<file path="src/rtl/seq_divider16_pkg.sv">
// Shared types and constants for the sequential restoring divider.
package seq_divider16_pkg;

  localparam int DEF_WIDTH = 16;

  typedef enum logic [1:0] {
    ST_IDLE = 2'd0,
    ST_RUN  = 2'd1,
    ST_DONE = 2'd2
  } state_t;

  // Quotient reported when the divisor is zero.
  localparam logic [DEF_WIDTH-1:0] QUOT_ALL_ONES = '1;

endpackage

</file>
<file path="src/rtl/seq_divider16_div_trial_sub.sv">
// Ripple trial subtractor a - b, formed as a + ~b + 1 from full-adder cells.

module full_adder (
  input  logic i_a,
  input  logic i_b,
  input  logic i_c,
  output logic o_s,
  output logic o_c
);
  // Single-bit sum and carry.
  always_comb begin
    o_s = i_a ^ i_b ^ i_c;
    o_c = (i_a & i_b) | (i_c & (i_a ^ i_b));
  end
endmodule

module div_trial_sub #(
  parameter int WIDTH = 16
) (
  input  logic [WIDTH:0] i_a,
  input  logic [WIDTH:0] i_b,
  output logic [WIDTH:0] o_diff,
  output logic           o_nonneg
);
  logic [WIDTH+1:0] w_carry;
  logic [WIDTH:0]   w_b_inv;

  // Carry-in of one completes the two's-complement negation of b.
  always_comb begin
    w_carry[0] = 1'b1;
    w_b_inv    = ~i_b;
  end

  for (genvar g = 0; g <= WIDTH; g++) begin : g_fa
    full_adder u_fa (
      .i_a (i_a[g]),
      .i_b (w_b_inv[g]),
      .i_c (w_carry[g]),
      .o_s (o_diff[g]),
      .o_c (w_carry[g+1])
    );
  end

  // Carry out of the top cell means no borrow, i.e. a >= b.
  always_comb o_nonneg = w_carry[WIDTH+1];
endmodule

</file>
<file path="src/rtl/seq_divider16.sv">
// Sequential unsigned restoring divider, one quotient bit per clock.
//
// state | meaning
// IDLE  | waiting for start; results from the last operation held
// RUN   | one trial subtraction per edge, WIDTH edges total
// DONE  | done pulse for one cycle, then back to IDLE
module seq_divider16
  import seq_divider16_pkg::*;
#(
  parameter int WIDTH = DEF_WIDTH,
  parameter int CNT_W = 5
) (
  input  logic             clk,
  input  logic             rst,
  input  logic             start,
  input  logic [WIDTH-1:0] dividend,
  input  logic [WIDTH-1:0] divisor,
  output logic             busy,
  output logic             done,
  output logic [WIDTH-1:0] quotient,
  output logic [WIDTH-1:0] remainder,
  output logic             div_by_zero
);

  // All ones at whatever WIDTH this instance uses.
  localparam logic [WIDTH-1:0] L_DBZ_QUOT = {WIDTH{QUOT_ALL_ONES[0]}};
  localparam logic [CNT_W-1:0] L_LAST_CNT = CNT_W'(WIDTH - 1);

  state_t           r_state;
  state_t           w_state_nxt;
  logic             w_accept;
  logic             w_last;

  logic [WIDTH-1:0] r_dvd;
  logic [WIDTH-1:0] r_rem;
  logic [WIDTH-1:0] r_divisor;
  logic [CNT_W-1:0] r_cnt;
  logic [WIDTH-1:0] r_quot;
  logic [WIDTH-1:0] r_rem_out;
  logic             r_dbz;

  logic [WIDTH:0]   w_shifted;
  logic [WIDTH:0]   w_trial;
  logic             w_nonneg;
  logic             w_qbit;
  logic [WIDTH-1:0] w_rem_nxt;

  // The full partial remainder is kept in the shift so that a remainder with
  // its top bit set (possible with large divisors) still compares correctly.
  always_comb w_shifted = {r_rem, r_dvd[WIDTH-1]};

  div_trial_sub #(.WIDTH(WIDTH)) u_trial (
    .i_a      (w_shifted),
    .i_b      ({1'b0, r_divisor}),
    .o_diff   (w_trial),
    .o_nonneg (w_nonneg)
  );

  // Quotient bit and restored/updated remainder for this iteration; the
  // difference sign bit and the adder carry agree for in-range operands.
  always_comb begin
    w_qbit    = w_nonneg & ~w_trial[WIDTH];
    w_rem_nxt = w_qbit ? w_trial[WIDTH-1:0] : w_shifted[WIDTH-1:0];
    w_last    = (r_cnt == L_LAST_CNT);
  end

  // State register.
  always_ff @(posedge clk) begin
    if (rst) r_state <= ST_IDLE;
    else     r_state <= w_state_nxt;
  end

  // Next-state decode and handshake outputs.
  always_comb begin
    w_state_nxt = r_state;
    w_accept    = 1'b0;
    busy        = 1'b0;
    done        = 1'b0;
    unique case (r_state)
      ST_IDLE: begin
        if (start) begin
          w_accept    = 1'b1;
          w_state_nxt = (divisor == '0) ? ST_DONE : ST_RUN;
        end
      end
      ST_RUN: begin
        busy = 1'b1;
        if (w_last) w_state_nxt = ST_DONE;
      end
      ST_DONE: begin
        done        = 1'b1;
        w_state_nxt = ST_IDLE;
      end
      default: w_state_nxt = ST_IDLE;
    endcase
  end

  // Operand capture, iteration and result registers.
  always_ff @(posedge clk) begin
    if (rst) begin
      r_dvd     <= '0;
      r_rem     <= '0;
      r_divisor <= '0;
      r_cnt     <= '0;
      r_quot    <= '0;
      r_rem_out <= '0;
      r_dbz     <= 1'b0;
    end else if (w_accept) begin
      if (divisor == '0) begin
        r_quot    <= L_DBZ_QUOT;
        r_rem_out <= dividend;
        r_dbz     <= 1'b1;
      end else begin
        r_dvd     <= dividend;
        r_rem     <= '0;
        r_divisor <= divisor;
        r_cnt     <= '0;
      end
    end else if (r_state == ST_RUN) begin
      r_rem <= w_rem_nxt;
      r_dvd <= {r_dvd[WIDTH-2:0], w_qbit};
      r_cnt <= r_cnt + 1'b1;
      if (w_last) begin
        r_quot    <= {r_dvd[WIDTH-2:0], w_qbit};
        r_rem_out <= w_rem_nxt;
        r_dbz     <= 1'b0;
      end
    end
  end

  // Result ports.
  always_comb begin
    quotient    = r_quot;
    remainder   = r_rem_out;
    div_by_zero = r_dbz;
  end

endmodule

</file>
<file path="config.mk">
export PLATFORM = ihp-sg13g2
export DESIGN_NAME = seq_divider16
export DESIGN_NICKNAME = d
export VERILOG_FILES = /design/src/rtl/seq_divider16_pkg.sv /design/src/rtl/seq_divider16_div_trial_sub.sv /design/src/rtl/seq_divider16.sv
export SDC_FILE = /design/constraint.sdc
export NUM_CORES = 1
export LEC_CHECK = 0
export BUFFER_PORTS_ARGS = -buffer_cell sg13g2_buf_1
export CELL_PAD_IN_SITES_DETAIL_PLACEMENT = 0
export CELL_PAD_IN_SITES_GLOBAL_PLACEMENT = 1
export CORE_ASPECT_RATIO = 1.1
export CORE_MARGIN = 35
export CORE_UTILIZATION = 43
export CTS_CLUSTER_DIAMETER = 200
export DETAILED_ROUTE_END_ITERATION = 8
export PLACE_DENSITY_LB_ADDON = 0.1
export SETUP_SLACK_MARGIN = 0.2
export SYNTH_ARGS = -nofsm -noshare
export SYNTH_HDL_FRONTEND = slang
export SYNTH_SLANG_ARGS = --single-unit
</file>
<file path="constraint.sdc">
create_clock -name clk -period 2 [get_ports clk]
set_input_delay 0.6 -clock clk [delete_from_list [all_inputs] [get_ports clk]]
set_output_delay 0.6 -clock clk [all_outputs]
set_load 0.03 [all_outputs]
</file>
After elaboration in Yosys (flattened, before gate mapping) --
Cells that the tools add are included.
Storage, ports and cells: output and inout bits 35, register bits after elaboration 88
Cells by class: $add $sub $neg 1, bitwise operators 88, equal/unequal tests 7, multiplexer cells 30, reductions and logical operators 8
Operators with widths (number):
- two-way mux 16 bit | 15
- bitwise AND 1 bit | 34
- XOR 1 bit | 33
- NOT 16 -> 17 bit | 1
- OR 1 bit | 17
- zero test 16 bit | 1
- two-way mux 5 bit | 3
- two-way mux 1 bit | 8
- two-way mux 2 bit | 3
- inequality test 2 bit, second input constant | 3
- AND reduction 2 bit | 3
- adder 5 x 1 -> 5 bit, second input constant | 1
- == test 5 x 4 -> 1 bit, second input constant | 1
- case mux 2 bit (2 select lines) | 1
- nonzero test 2 bit | 2
- NOT 1 bit | 3
- AND reduction 3 bit | 1
- == test 2 x 1 -> 1 bit, second input constant | 1
- == test 2 bit, second input constant | 1
- zero test 2 bit | 1
- inequality test 2 x 1 -> 1 bit, second input constant | 1

Depth between registers and ports, before layout --
Gate-level depths: netlist (run 1).
depth after elaboration 40, depth in mapped cells 13, depth with buffers taken out 9

Cells and area by module --
A second synthesis (run 1) with hierarchy kept.
Unflattened totals: cell total of the unflattened synthesis 574, area total of the unflattened synthesis 9520.1 um^2
By module, submodules not included:
- seq_divider16 | seq. area each 4311.0 um^2, times used 1, cells an instance 471, area each 8495.0 um^2
- full_adder | seq. area each 0.0 um^2, times used 17, cells an instance 5, area each 52.6 um^2
- div_trial_sub | seq. area each 0.0 um^2, times used 1, cells an instance 18, area each 130.6 um^2

Least setup slack after synthesis (run 1) --
OpenSTA, ideal clock, no wires.
path kind input -> register, from in divisor[10], to reg r_rem_out[11] (netlist: remainder[11]), library setup time 118 ps, buffers on the path 2, required time 1882 ps, stages on the path 9, arrival time 1767 ps, slack 115 ps, cells stage by stage nor4_1 -> nand4_1 -> nor2_1 -> or2_1 -> buf_1 -> buf_1 -> nor2_1 -> nor3_1 -> and3_1
Between the ends: cells in the longest elaborated chain, start to end 3
RTL lines:
- start: declaration | RTL line seq_divider16.sv:17 | input logic [WIDTH-1:0] divisor,
- zero test 16 bit | RTL line seq_divider16.sv:109 | if (divisor == '0) begin
- inequality test 2 x 1 -> 1 bit (no source line)
- AND reduction 3 bit (no source line)
- end signal: assignment | RTL line seq_divider16.sv:111 | r_rem_out <= dividend;
- end signal: assignment | RTL line seq_divider16.sv:125 | r_rem_out <= w_rem_nxt;
- end: declaration | RTL line seq_divider16.sv:39 | logic [WIDTH-1:0] r_rem_out;
Every way passes these cells. A chain may end at the register's enable or synchronous reset.

Final worst setup path (run 1) --
from reg r_divisor[1], to reg r_rem_out[6] (netlist: remainder[6])
Between the ends: cells in the longest elaborated chain, start to end 39
RTL lines:
- start: declaration | RTL line seq_divider16.sv:36 | logic [WIDTH-1:0] r_divisor;
- start signal: assignment | RTL line seq_divider16.sv:116 | r_divisor <= divisor;
- NOT 16 -> 17 bit * | RTL line seq_divider16_div_trial_sub.sv:31 | w_b_inv = ~i_b;
- XOR 1 bit | RTL line seq_divider16_div_trial_sub.sv:13 | o_c = (i_a & i_b) | (i_c & (i_a ^ i_b));
- bitwise AND 1 bit | RTL line seq_divider16_div_trial_sub.sv:13
- OR 1 bit * | RTL line seq_divider16_div_trial_sub.sv:13
- bitwise AND 1 bit * | RTL line seq_divider16_div_trial_sub.sv:13
- OR 1 bit * | RTL line seq_divider16_div_trial_sub.sv:13
- bitwise AND 1 bit * | RTL line seq_divider16_div_trial_sub.sv:13
- OR 1 bit * | RTL line seq_divider16_div_trial_sub.sv:13
- (+23 left out)
- OR 1 bit | RTL line seq_divider16_div_trial_sub.sv:13
- bitwise AND 1 bit or XOR 1 bit (tied branches) | RTL line seq_divider16_div_trial_sub.sv:13, seq_divider16_div_trial_sub.sv:12
- OR 1 bit or NOT 1 bit (tied branches) | RTL line seq_divider16_div_trial_sub.sv:13, seq_divider16.sv:62
- bitwise AND 1 bit | RTL line seq_divider16.sv:62 | w_qbit = w_nonneg & ~w_trial[WIDTH];
- two-way mux 16 bit * | RTL line seq_divider16.sv:63 | w_rem_nxt = w_qbit ? w_trial[WIDTH-1:0] : w_shifted[WIDTH-1:0];
- two-way mux 16 bit * | RTL line seq_divider16.sv:123 | if (w_last) begin
- two-way mux 16 bit * | RTL line seq_divider16.sv:119 | end else if (r_state == ST_RUN) begin
- two-way mux 16 bit * | RTL line seq_divider16.sv:108 | end else if (w_accept) begin
Every way passes the cells marked *; elsewhere a longest branch is shown, timed or not. The select of a mux whose other input is x is not followed.

==> summary.txt, run 1 <==
Critical path
  – CP Capture Type: flop
  – Maximum fanout along the worst path: 8
  – Critical path's most frequent cell: a21o_1
  – Arrival time worst endpoint: 2050 ps
  – Path depth of the worst reg2reg path: 12
  – Worst Setup SP: r_divisor[1]
  – CP delay by family, top: compound AO/OA/AOI/OAI gates
  – R2R Setup Slk: 120 ps
  – Setup CP Type: flop to flop
  – Startpoint Class: flop
  – Worst path slowest cell: mux2_2
  – Critical path cell sequence: nand2b_2 -> a21o_1 -> a221oi_1 -> nand3_1 -> buf_4 -> a21o_1 -> a21o_2 -> buf_8 -> buf_1 -> mux2_1 -> mux2_2 -> a21oi_2
  – CP max stage delay: 220 ps
  – Critical Path RT: 2180 ps
  – FF-to-FF End: remainder[6]
  – CP Depth: 12
  – Worst R2R Start: r_divisor[1]
  – Crit path buf inv count: 3
  – CP endpoint: remainder[6]

GRT
  – GRT Metal2 Usage: 16.7%
  – Metal3 Track Usage GR: 9.94%
  – Initial antenna violation count: 0
  – GRT Metal4 Usage: 0.142%
  – Most Used Layer, Global Route: Metal2
  – Global Route Usage Sum: 6.52%
  – Vias in the first global route: 5733
  – Pin count of the biggest net entering global routing: 17
  – First-pass GRT wire length: 38800 um
  – GRT Residual Overflow: 0

STA
  – Minimum clock period: 1880 ps
  – Actual slew at the worst max-slew pin: 266 ps
  – Hold Vio Cnt, Final: 0
  – Fmax: 533 MHz
  – Max-slew headroom: 89.4%
  – Final period utilization: 93.9%
  – Worst setup margin: 122 ps
  – Worst Skew: 5.32 ps
  – Setup Viol. Count Final: 0
  – Max-fanout violation count: 1
  – Final max-slew violation count: 0
  – RSZ-0062 raised after global routing: yes

Clock tree
  – Clk slew on worst S/H paths: 30 ps
  – Clk sinks: 88
  – Worst-skew pair later-pin latency: 300 ps
  – Clock tree buffer depth: 2
  – H-tree Lvls: 4
  – CTS Root Cell: buf_8
  – CTS tree: done
  – Num CTS Buffers: 17

Die
  – Core area: 23800 um2
  – Num rows: 42
  – Die Area: 51800 um2
  – Die H: 235 um
  – Initial Utilization: 44.9%
  – TAP cells: 0
  – Die W: 220 um
  – Io pins: 70

Yosys
  – Yosys reg bits: 88
  – Post-synthesis sequential area ratio: 40.4%
  – Synth warnings: 1
  – Synth Instances: 765
  – Syn Area/Cell: 14.0 um2
  – Mapped Area: 10700 um2
  – Synth unique cells: 37

Power and ir drop
  – Internal: 4340 uW
  – Sw power: 1320 uW
  – Pwr dens: 424 nW/um2
  – Sequential fraction of design power: 44.7%
  – Gate power share: 23.6%
  – Fraction of power spent switching nets: 23.3%
  – Clk network pwr share: 31.8%
  – Peak VDD IR: 8600 uV
  – Leak: 0.708 uW

Final layout
  – FF+latch area: 4320 um2
  – # diodes: 0
  – Fillcell total: 1410
  – Final std cells w/o fill: 1017
  – Commonest non-fill, non-tap cells in the layout: 172 x buf_1, 103 x nand2_1, 91 x nor2_1
  – Multi-input logic area: 5670 um2
  – Commonest non-fill, non-tap cell in the layout: buf_1
  – Area Growth Syn to Fin: 25.1%
  – Final #Nets: 1046
  – Share of cells above drive strength 1: 8.85%

Place
  – Dpl cells: 961
  – Placer Congestion: 0.512
  – Port Buffer Count: 69
  – Final HPWL DP: 20400 um
  – DP Worst Slack: -4.65 ps

Worst hold path
  – Min-Delay Startpoint: remainder[9]
  – Hold Crit Class: flop to flop

Outcome
  – Failing checks: fanout limit
  – Status: finished with violations

Job
  – Max-cap violations: 0

Route
  – Initial DRT Pass Iterations: 4
  – Drt wl/cell: 25.3 um
  – DRT iter0 DRCs: 391
  – Vias: 5984
  – Final antenna-violating net count: 0
  – DRC viols: 0
  – Total Routed Length: 25700 um
  – Via/cell ratio: 5.88
==> final cells by class <==
type | instances | share of cell area [%]
Clock inverter | 8 | 0.326
Multi-Input combinational cell | 588 | 42.5
Timing Repair Buffer | 209 | 13.7
Sequential cell | 88 | 32.3
Clock buffer | 17 | 5.61
Tie cell | 88 | 4.78
Inverter | 19 | 0.802
==> metal layers <==
layer / share of wire (%) / vias up / routed length (um)
Metal5: 0 / - / 0
Metal4: 5.1 / 0 / 1300
Metal3: 42 / 209 / 10900
Metal2: 53 / 2673 / 13600
Metal1: - / 3102 / -
==> kinds of logic (layout without fill, tap and decap cells) <==
logic type | after synthesis | in the layout | synth area share (%)
xor gates and xnor gates | 16 | 16 | 2.18
muxes | 12 | 12 | 2.04
DFF | 88 | 88 | 40.4
and+or+nand+nor | 399 | 399 | 32.8
AOI/OAI and AO/OA | 161 | 161 | 15.0
buffers and inverters | 88 | 253 | 7.53
other | 1 | 88 | 0.0680
==> metrics by stage <==
step / setup TNS, ps / total power, uW / utilization, % / cell area (um2) / hold WS [ps]
after global routing: 0 / 5880 / 56.2 / 13400 / 313
after global placement: -5.98 / 3510 / 50.5 / 12000 / 277
after detailed placement: -4.65 / 3540 / 50.5 / 12000 / 283
after CTS: 0 / 5480 / 54.8 / 13000 / 291
final: 0 / 5660 / 56.2 / 13400 / 285
after floorplan: 0 / 3300 / - / 11300 / 287
==> registers in the layout, indices dropped and copies added, names as in the netlist <==
signal	flops
r_dvd	16
quotient	16
remainder	16
r_state	2
r_cnt	5
r_divisor	16
div_by_zero	1
r_rem	16
==> worst min-delay path by stage <==
stage / end / slack (ps) / depth (start not counted)
3_5_place_dp: remainder[9] / 280 / 2
3_3_place_gp: remainder[7] / 280 / 2
5_1_grt: remainder[9] / 310 / 2
4_1_cts: remainder[9] / 290 / 2
2_1_floorplan: r_rem[14] / 290 / 2
6_report: remainder[9] / 290 / 2
==> tightest hold or removal path, cell delays in order (launching register included) <==
cell,delay [ps]
dfrbpq_1,180
nand2_1,40
o21ai_1,40
==> what timing repair did <==
action / in CTS / in global routing
endpoints found under the setup margin: 32 / 34
gates cloned: 0 / 0
pin swaps: 16 / 34
hold buffers: 0 / 0
setup buffers: 16 / 15
resized for setup: 15 / 29
==> power by group through the flow <==
stage	logic, uW	clock network (uW)	registers (uW)
after floorplan	780	0	2520
after global placement	961	0	2550
after detailed placement	986	0	2550
after CTS	1120	1830	2530
after global routing	1440	1910	2540
final	1330	1800	2530
==> synthesized netlist by cell type <==
cell      number  area (um2)
nand2_1      103         748
a22oi_1        6        65.1
inv_2          1        7.26
a21oi_1       78         708
inv_1         18        98.0
a21oi_2        2        29.0
nor2_1        93         675
nor2b_2        3        38.1
or3_1          3        38.1
xnor2_1       13         189
and2_1        10        90.7
and3_1        11         140
dfrbpq_1      88        4310
nor2b_1       16         145
xor2_1         3        43.5
nor4_1         8        87.1
o21ai_1       48         435
nand4_1       14         152
buf_2          4        36.3
nor3_1        42         381
buf_4          3        43.5
nand3b_1      11         140
or4_1          9         131
tiehi          1        7.26
nand3_1       37         336
nand2b_2       2        29.0
a221oi_1      13         189
nor3_2         1        16.3
buf_8          8         189
a21o_1        13         165
buf_1         53         385
a21o_2         1        14.5
nand2b_1      26         236
buf_16         1        45.4
nor4_2         2        43.5
mux2_1        12         218
or2_1          8        72.6
No activity file was read; power rests on OpenSTA's default activity.
==> inputs of run 2 (changes only) <==
Settings changed: GPL_TIMING_DRIVEN from default to 0, MAX_ROUTING_LAYER from default to Metal4.
==> run 2 against run 1 <==
The flow finishes with violations (fanout limit, setup timing). Die area unchanged. Sequential cell count is the same. Worst setup slack worse by 140 ps. Clock power barely moved. Worst hold slack improved by 9.8 ps. Non-clock buffer count up 51. Via count grew 7.4%. Critical path depth grew 2. Critical endpoint is now r_rem[11]. Largest power group unchanged.
==> summary.txt, run 2 (synthesis gave the netlist of run 1 again) <==
Outcome
  – Status: finished with violations
  – Failing checks: fanout limit, setup timing

Critical path
  – Critical Path RT: 2160 ps
  – CP Capture Type: flop
  – Maximum fanout along the worst path: 8
  – Arrival time worst endpoint: 2180 ps
  – Startpoint Class: flop
  – Setup CP Type: flop to flop

Place
  – DP Worst Slack: -779 ps
  – Placed Area: 12200 um2
  – Port Buffer Count: 69
  – Placer Congestion: 0.629
  – Dpl cells: 971
  – Final HPWL DP: 23100 um

Clock tree
  – Clk slew on worst S/H paths: 30 ps
  – H-tree Lvls: 4
  – Clk sinks: 88
  – Worst-skew pair later-pin latency: 300 ps
  – Num CTS Buffers: 17
  – CTS hold repair buffers: 0
  – Clock tree buffer depth: 2
  – CTS Root Cell: buf_8
  – CTS tree: done

Die
  – Die H: 235 um
  – Core area: 23800 um2
  – Io pins: 70
  – TAP cells: 0
  – Die Area: 51800 um2
  – Num rows: 42
  – Initial Utilization: 44.9%
  – Die W: 220 um

Route
  – Vias: 6424
  – DRT iter0 DRCs: 462
  – Via/cell ratio: 6.01
  – DRC viols: 0
  – Total Routed Length: 30800 um
  – Drt wl/cell: 28.8 um
  – Final antenna-violating net count: 0
  – Initial DRT Pass Iterations: 4

STA
  – Fmax: 496 MHz
  – RSZ-0062 raised after global routing: yes
  – Minimum clock period: 2020 ps
  – Worst Skew: 3.79 ps
  – Setup Viol. Count Final: 2
  – Actual slew at the worst max-slew pin: 452 ps
  – Max-slew headroom: 82.0%
  – Max-fanout violation count: 1
  – Hold Vio Cnt, Final: 0
  – Worst setup margin: -15.4 ps
  – Final period utilization: 101%
  – Final max-slew violation count: 0
  – Hold slack: 295 ps

GRT
  – Initial antenna violation count: 0
  – Global Route Usage Sum: 10.6%
  – Vias in the first global route: 6179
  – First-pass GRT wire length: 45000 um
  – GRT Residual Overflow: 0
  – Pin count of the biggest net entering global routing: 17

Worst hold path
  – Hold Crit Class: flop to flop

Power and ir drop
  – Pwr dens: 427 nW/um2
  – Total power: 6170 uW
  – Leak: 0.669 uW
  – Peak VDD IR: 12200 uV

Final layout
  – Commonest non-fill, non-tap cell in the layout: buf_1
  – Finished Cell Area: 14500 um2
  – Final #Nets: 1097
  – Commonest non-fill, non-tap cells in the layout: 186 x buf_1, 100 x nand2_1, 90 x nor2_1
  – Share of cells above drive strength 1: 13.2%
  – Final std cells w/o fill: 1068
  – # diodes: 0
  – Fillcell total: 1308
  – Area Growth Syn to Fin: 35.5%

Job
  – Max-cap violations: 0
[run 2: path summary, 6_finish.rpt]
path,slack [ps],cells after the start,endpoint,start
worst min-delay path,300,2,remainder[7],remainder[7]
worst max-delay path,-20,14,r_rem[11],r_rem[12]
worst max register to register,-20,14,r_rem[11],r_rem[12]
worst min register to register,300,2,remainder[7],remainder[7]
[run 2: repair_timing]
| item | 4_1_cts | 5_1_grt |
|---|---|---|
| pin swaps | 47 | 38 |
| gates resized for setup | 99 | 47 |
| setup buffers | 59 | 13 |
| setup endpoints to repair | 76 | 74 |
[run 2: final cells by class]
cell class	count	area [um2]	share of cell area [%]
Timing Repair Buffer	191	1990	13.8
Tie cell	88	639	4.42
Clock buffer	17	749	5.18
Clock inverter	8	43.5	0.301
Buffer	69	878	6.07
Multi-Input combinational cell	588	5730	39.6
Inverter	19	111	0.765
Sequential cell	88	4320	29.9
[run 2: where the power goes]
group / internal (uW) / switching, uW
logic: 990 / 849
registers: 2470 / 32.8
clock network: 1210 / 614
[run 2: worst max-delay path, cell delays in order, from the launching register on]
cell and delay, ps:
dfrbpq_1 170, buf_1 90, buf_1 170, nand2b_1 140, nand3_1 180, or2_1 150, a21o_1 120, a21o_2 140
buf_1 80, xnor2_1 130, buf_8 130, buf_16 80, buf_16 70, o21ai_1 130, nand3_1 100
[run 2: per-stage QoR]
step	TNS (ps)	util, %
floorplan	0	-
global placement	-27640	49.7
detailed placement	-37850	51.3
CTS	0	59.2
global route	-976	60.8
finish	-22.5	60.8
[run 2: routing by layer]
metal / global-route usage (%) / vias up / routed length [um]
Metal5: - / - / 0
Metal4: 0.634 / 0 / 1940
Metal3: 11.4 / 293 / 12700
Metal2: 19.8 / 2918 / 16100
Metal1: - / 3213 / -
==> inputs of run 3 (changes only) <==
Settings changed: SKIP_CTS_REPAIR_TIMING from default to 1.
==> run 3 against run 2 <==
The flow still finishes with violations (fanout limit, setup timing). Global-route usage is 0.74 points lower. Die area stayed put. Critical path depth is 3 higher. Sequential power hardly changed. Count of clock-buffer cells in the layout stayed put. Non-clock buffer count is 14 lower. Sequential share of layout area is 0.61 points higher. Via count is 1.7% lower. Fmax is 0.12% lower. Largest power group unchanged. Highest routed layer unchanged.
==> summary.txt, run 3 (synthesis gave the netlist of run 1 again) <==
Die
  – Io pins: 70
  – Die H: 235 um
  – Initial Utilization: 44.9%
  – TAP cells: 0
  – Num rows: 42
  – Core area: 23800 um2
  – Die W: 220 um
  – Die Area: 51800 um2

Job
  – Max-cap violations: 0

Place
  – Port Buffer Count: 69
  – Dpl cells: 971
  – Final HPWL DP: 23100 um
  – Placer Congestion: 0.629
  – Placed Area: 12200 um2

Route
  – DRC viols: 0
  – Drt wl/cell: 28.0 um
  – Via/cell ratio: 5.99
  – DRT iter0 DRCs: 365
  – Initial DRT Pass Iterations: 4
  – Total Routed Length: 29500 um
  – Final antenna-violating net count: 0
  – Vias: 6318

Power and ir drop
  – Pwr dens: 428 nW/um2
  – Peak VDD IR: 18200 uV
  – Leak: 0.685 uW

Critical path
  – Path depth of the worst reg2reg path: 17
  – Critical Path RT: 2170 ps
  – Arrival time worst endpoint: 2190 ps
  – Worst R2R Start: r_rem[4]
  – FF-to-FF End: r_rem[8]
  – R2R Setup Slk: -20 ps
  – Startpoint Class: flop
  – Maximum fanout along the worst path: 8
  – CP Capture Type: flop
  – Setup CP Type: flop to flop

STA
  – Max-slew headroom: 83.3%
  – Final max-slew violation count: 0
  – RSZ-0062 raised after global routing: yes
  – Setup Viol. Count Final: 4
  – Worst Skew: 2.47 ps
  – Fmax: 496 MHz
  – Hold slack: 295 ps
  – Final period utilization: 101%
  – Actual slew at the worst max-slew pin: 418 ps
  – Hold Vio Cnt, Final: 0
  – Worst setup margin: -17.9 ps
  – Max-fanout violation count: 1
  – Minimum clock period: 2020 ps

Worst hold path
  – WHS Endpoint: remainder[7]
  – Hold Crit Class: flop to flop
  – WHS Path Cells: 2
  – Min-Delay Startpoint: remainder[7]

Final layout
  – FF+latch area: 4320 um2
  – Fillcell total: 1310
  – Final #Nets: 1083
  – Area Growth Syn to Fin: 32.8%
  – Finished Cell Area: 14200 um2
  – # diodes: 0
  – Multi-input logic area: 5690 um2
  – Commonest non-fill, non-tap cell in the layout: buf_1
  – Final std cells w/o fill: 1054
  – Share of cells above drive strength 1: 12.1%
  – Commonest non-fill, non-tap cells in the layout: 176 x buf_1, 101 x nand2_1, 90 x nor2_1

Outcome
  – Status: finished with violations
  – Failing checks: fanout limit, setup timing

GRT
  – Global Route Usage Sum: 9.91%
  – Initial antenna violation count: 0
  – Pin count of the biggest net entering global routing: 17
  – Vias in the first global route: 5872
  – First-pass GRT wire length: 41900 um
  – GRT Residual Overflow: 0

Clock tree
  – H-tree Lvls: 4
  – Clk sinks: 88
  – Clk slew on worst S/H paths: 30 ps
  – CTS Root Cell: buf_8
  – CTS tree: done
  – Clock tree buffer depth: 2
  – Num CTS Buffers: 17
  – Worst-skew pair later-pin latency: 290 ps
==> run 3: final cells by class <==
type / count / share of cell area (%)
clock buffer: 17 / 5.29
tie: 88 / 4.51
buffer: 69 / 5.95
multi-input combinational: 588 / 40.2
inverter: 19 / 0.755
timing repair buffer: 177 / 12.6
sequential: 88 / 30.5
clock inverter: 8 / 0.307
==> run 3: metal layers <==
layer	track usage, %	vias up	routed length [um]
Metal3	10.9	290	12300
Metal5	-	-	0
Metal4	0.500	0	2090
Metal2	18.0	2848	15100
Metal1	-	3180	-
==> run 3: worst max-delay path by stage <==
stage	cells after the start	start	slack, ps	endpoint
floorplan	10	divisor[0]	180	r_dvd[10]
finish	17	r_rem[4]	-20	r_rem[8]
global placement	10	divisor[10]	-550	remainder[8]
global route	16	r_rem[6]	-100	r_rem[8]
CTS	15	r_rem[4]	-780	remainder[0]
detailed placement	11	divisor[10]	-780	remainder[11]
==> run 3: stage by stage <==
stage / util, % / TNS (ps) / power, uW / setup WS (ps)
after floorplan: - / 0 / 3300 / 176
after global routing: 59.6 / -1460 / 6270 / -95.6
after CTS: 54.6 / -21270 / 5460 / -776
after global placement: 49.7 / -27640 / 3540 / -548
after detailed placement: 51.3 / -37850 / 3630 / -779
final: 59.6 / -32.3 / 6070 / -17.9
==> run 3: power by group <==
| group | internal, uW | total (uW) | switching, uW |
|---|---|---|---|
| clock | 1210 | 1810 | 602 |
| combinational | 938 | 1750 | 810 |
| sequential | 2480 | 2510 | 33.5 |
==> run 3: critical path: stages (launching register included) <==
cell,delay (ps)
dfrbpq_2,200
buf_16,80
buf_16,70
nand2b_2,110
a21oi_2,110
nand3_1,160
nor3_2,130
buf_8,100
a21o_1,120
a21o_2,120
buf_8,80
buf_16,70
xnor2_1,80
buf_2,130
buf_8,90
buf_16,80
nand4_1,100
nand3_1,80
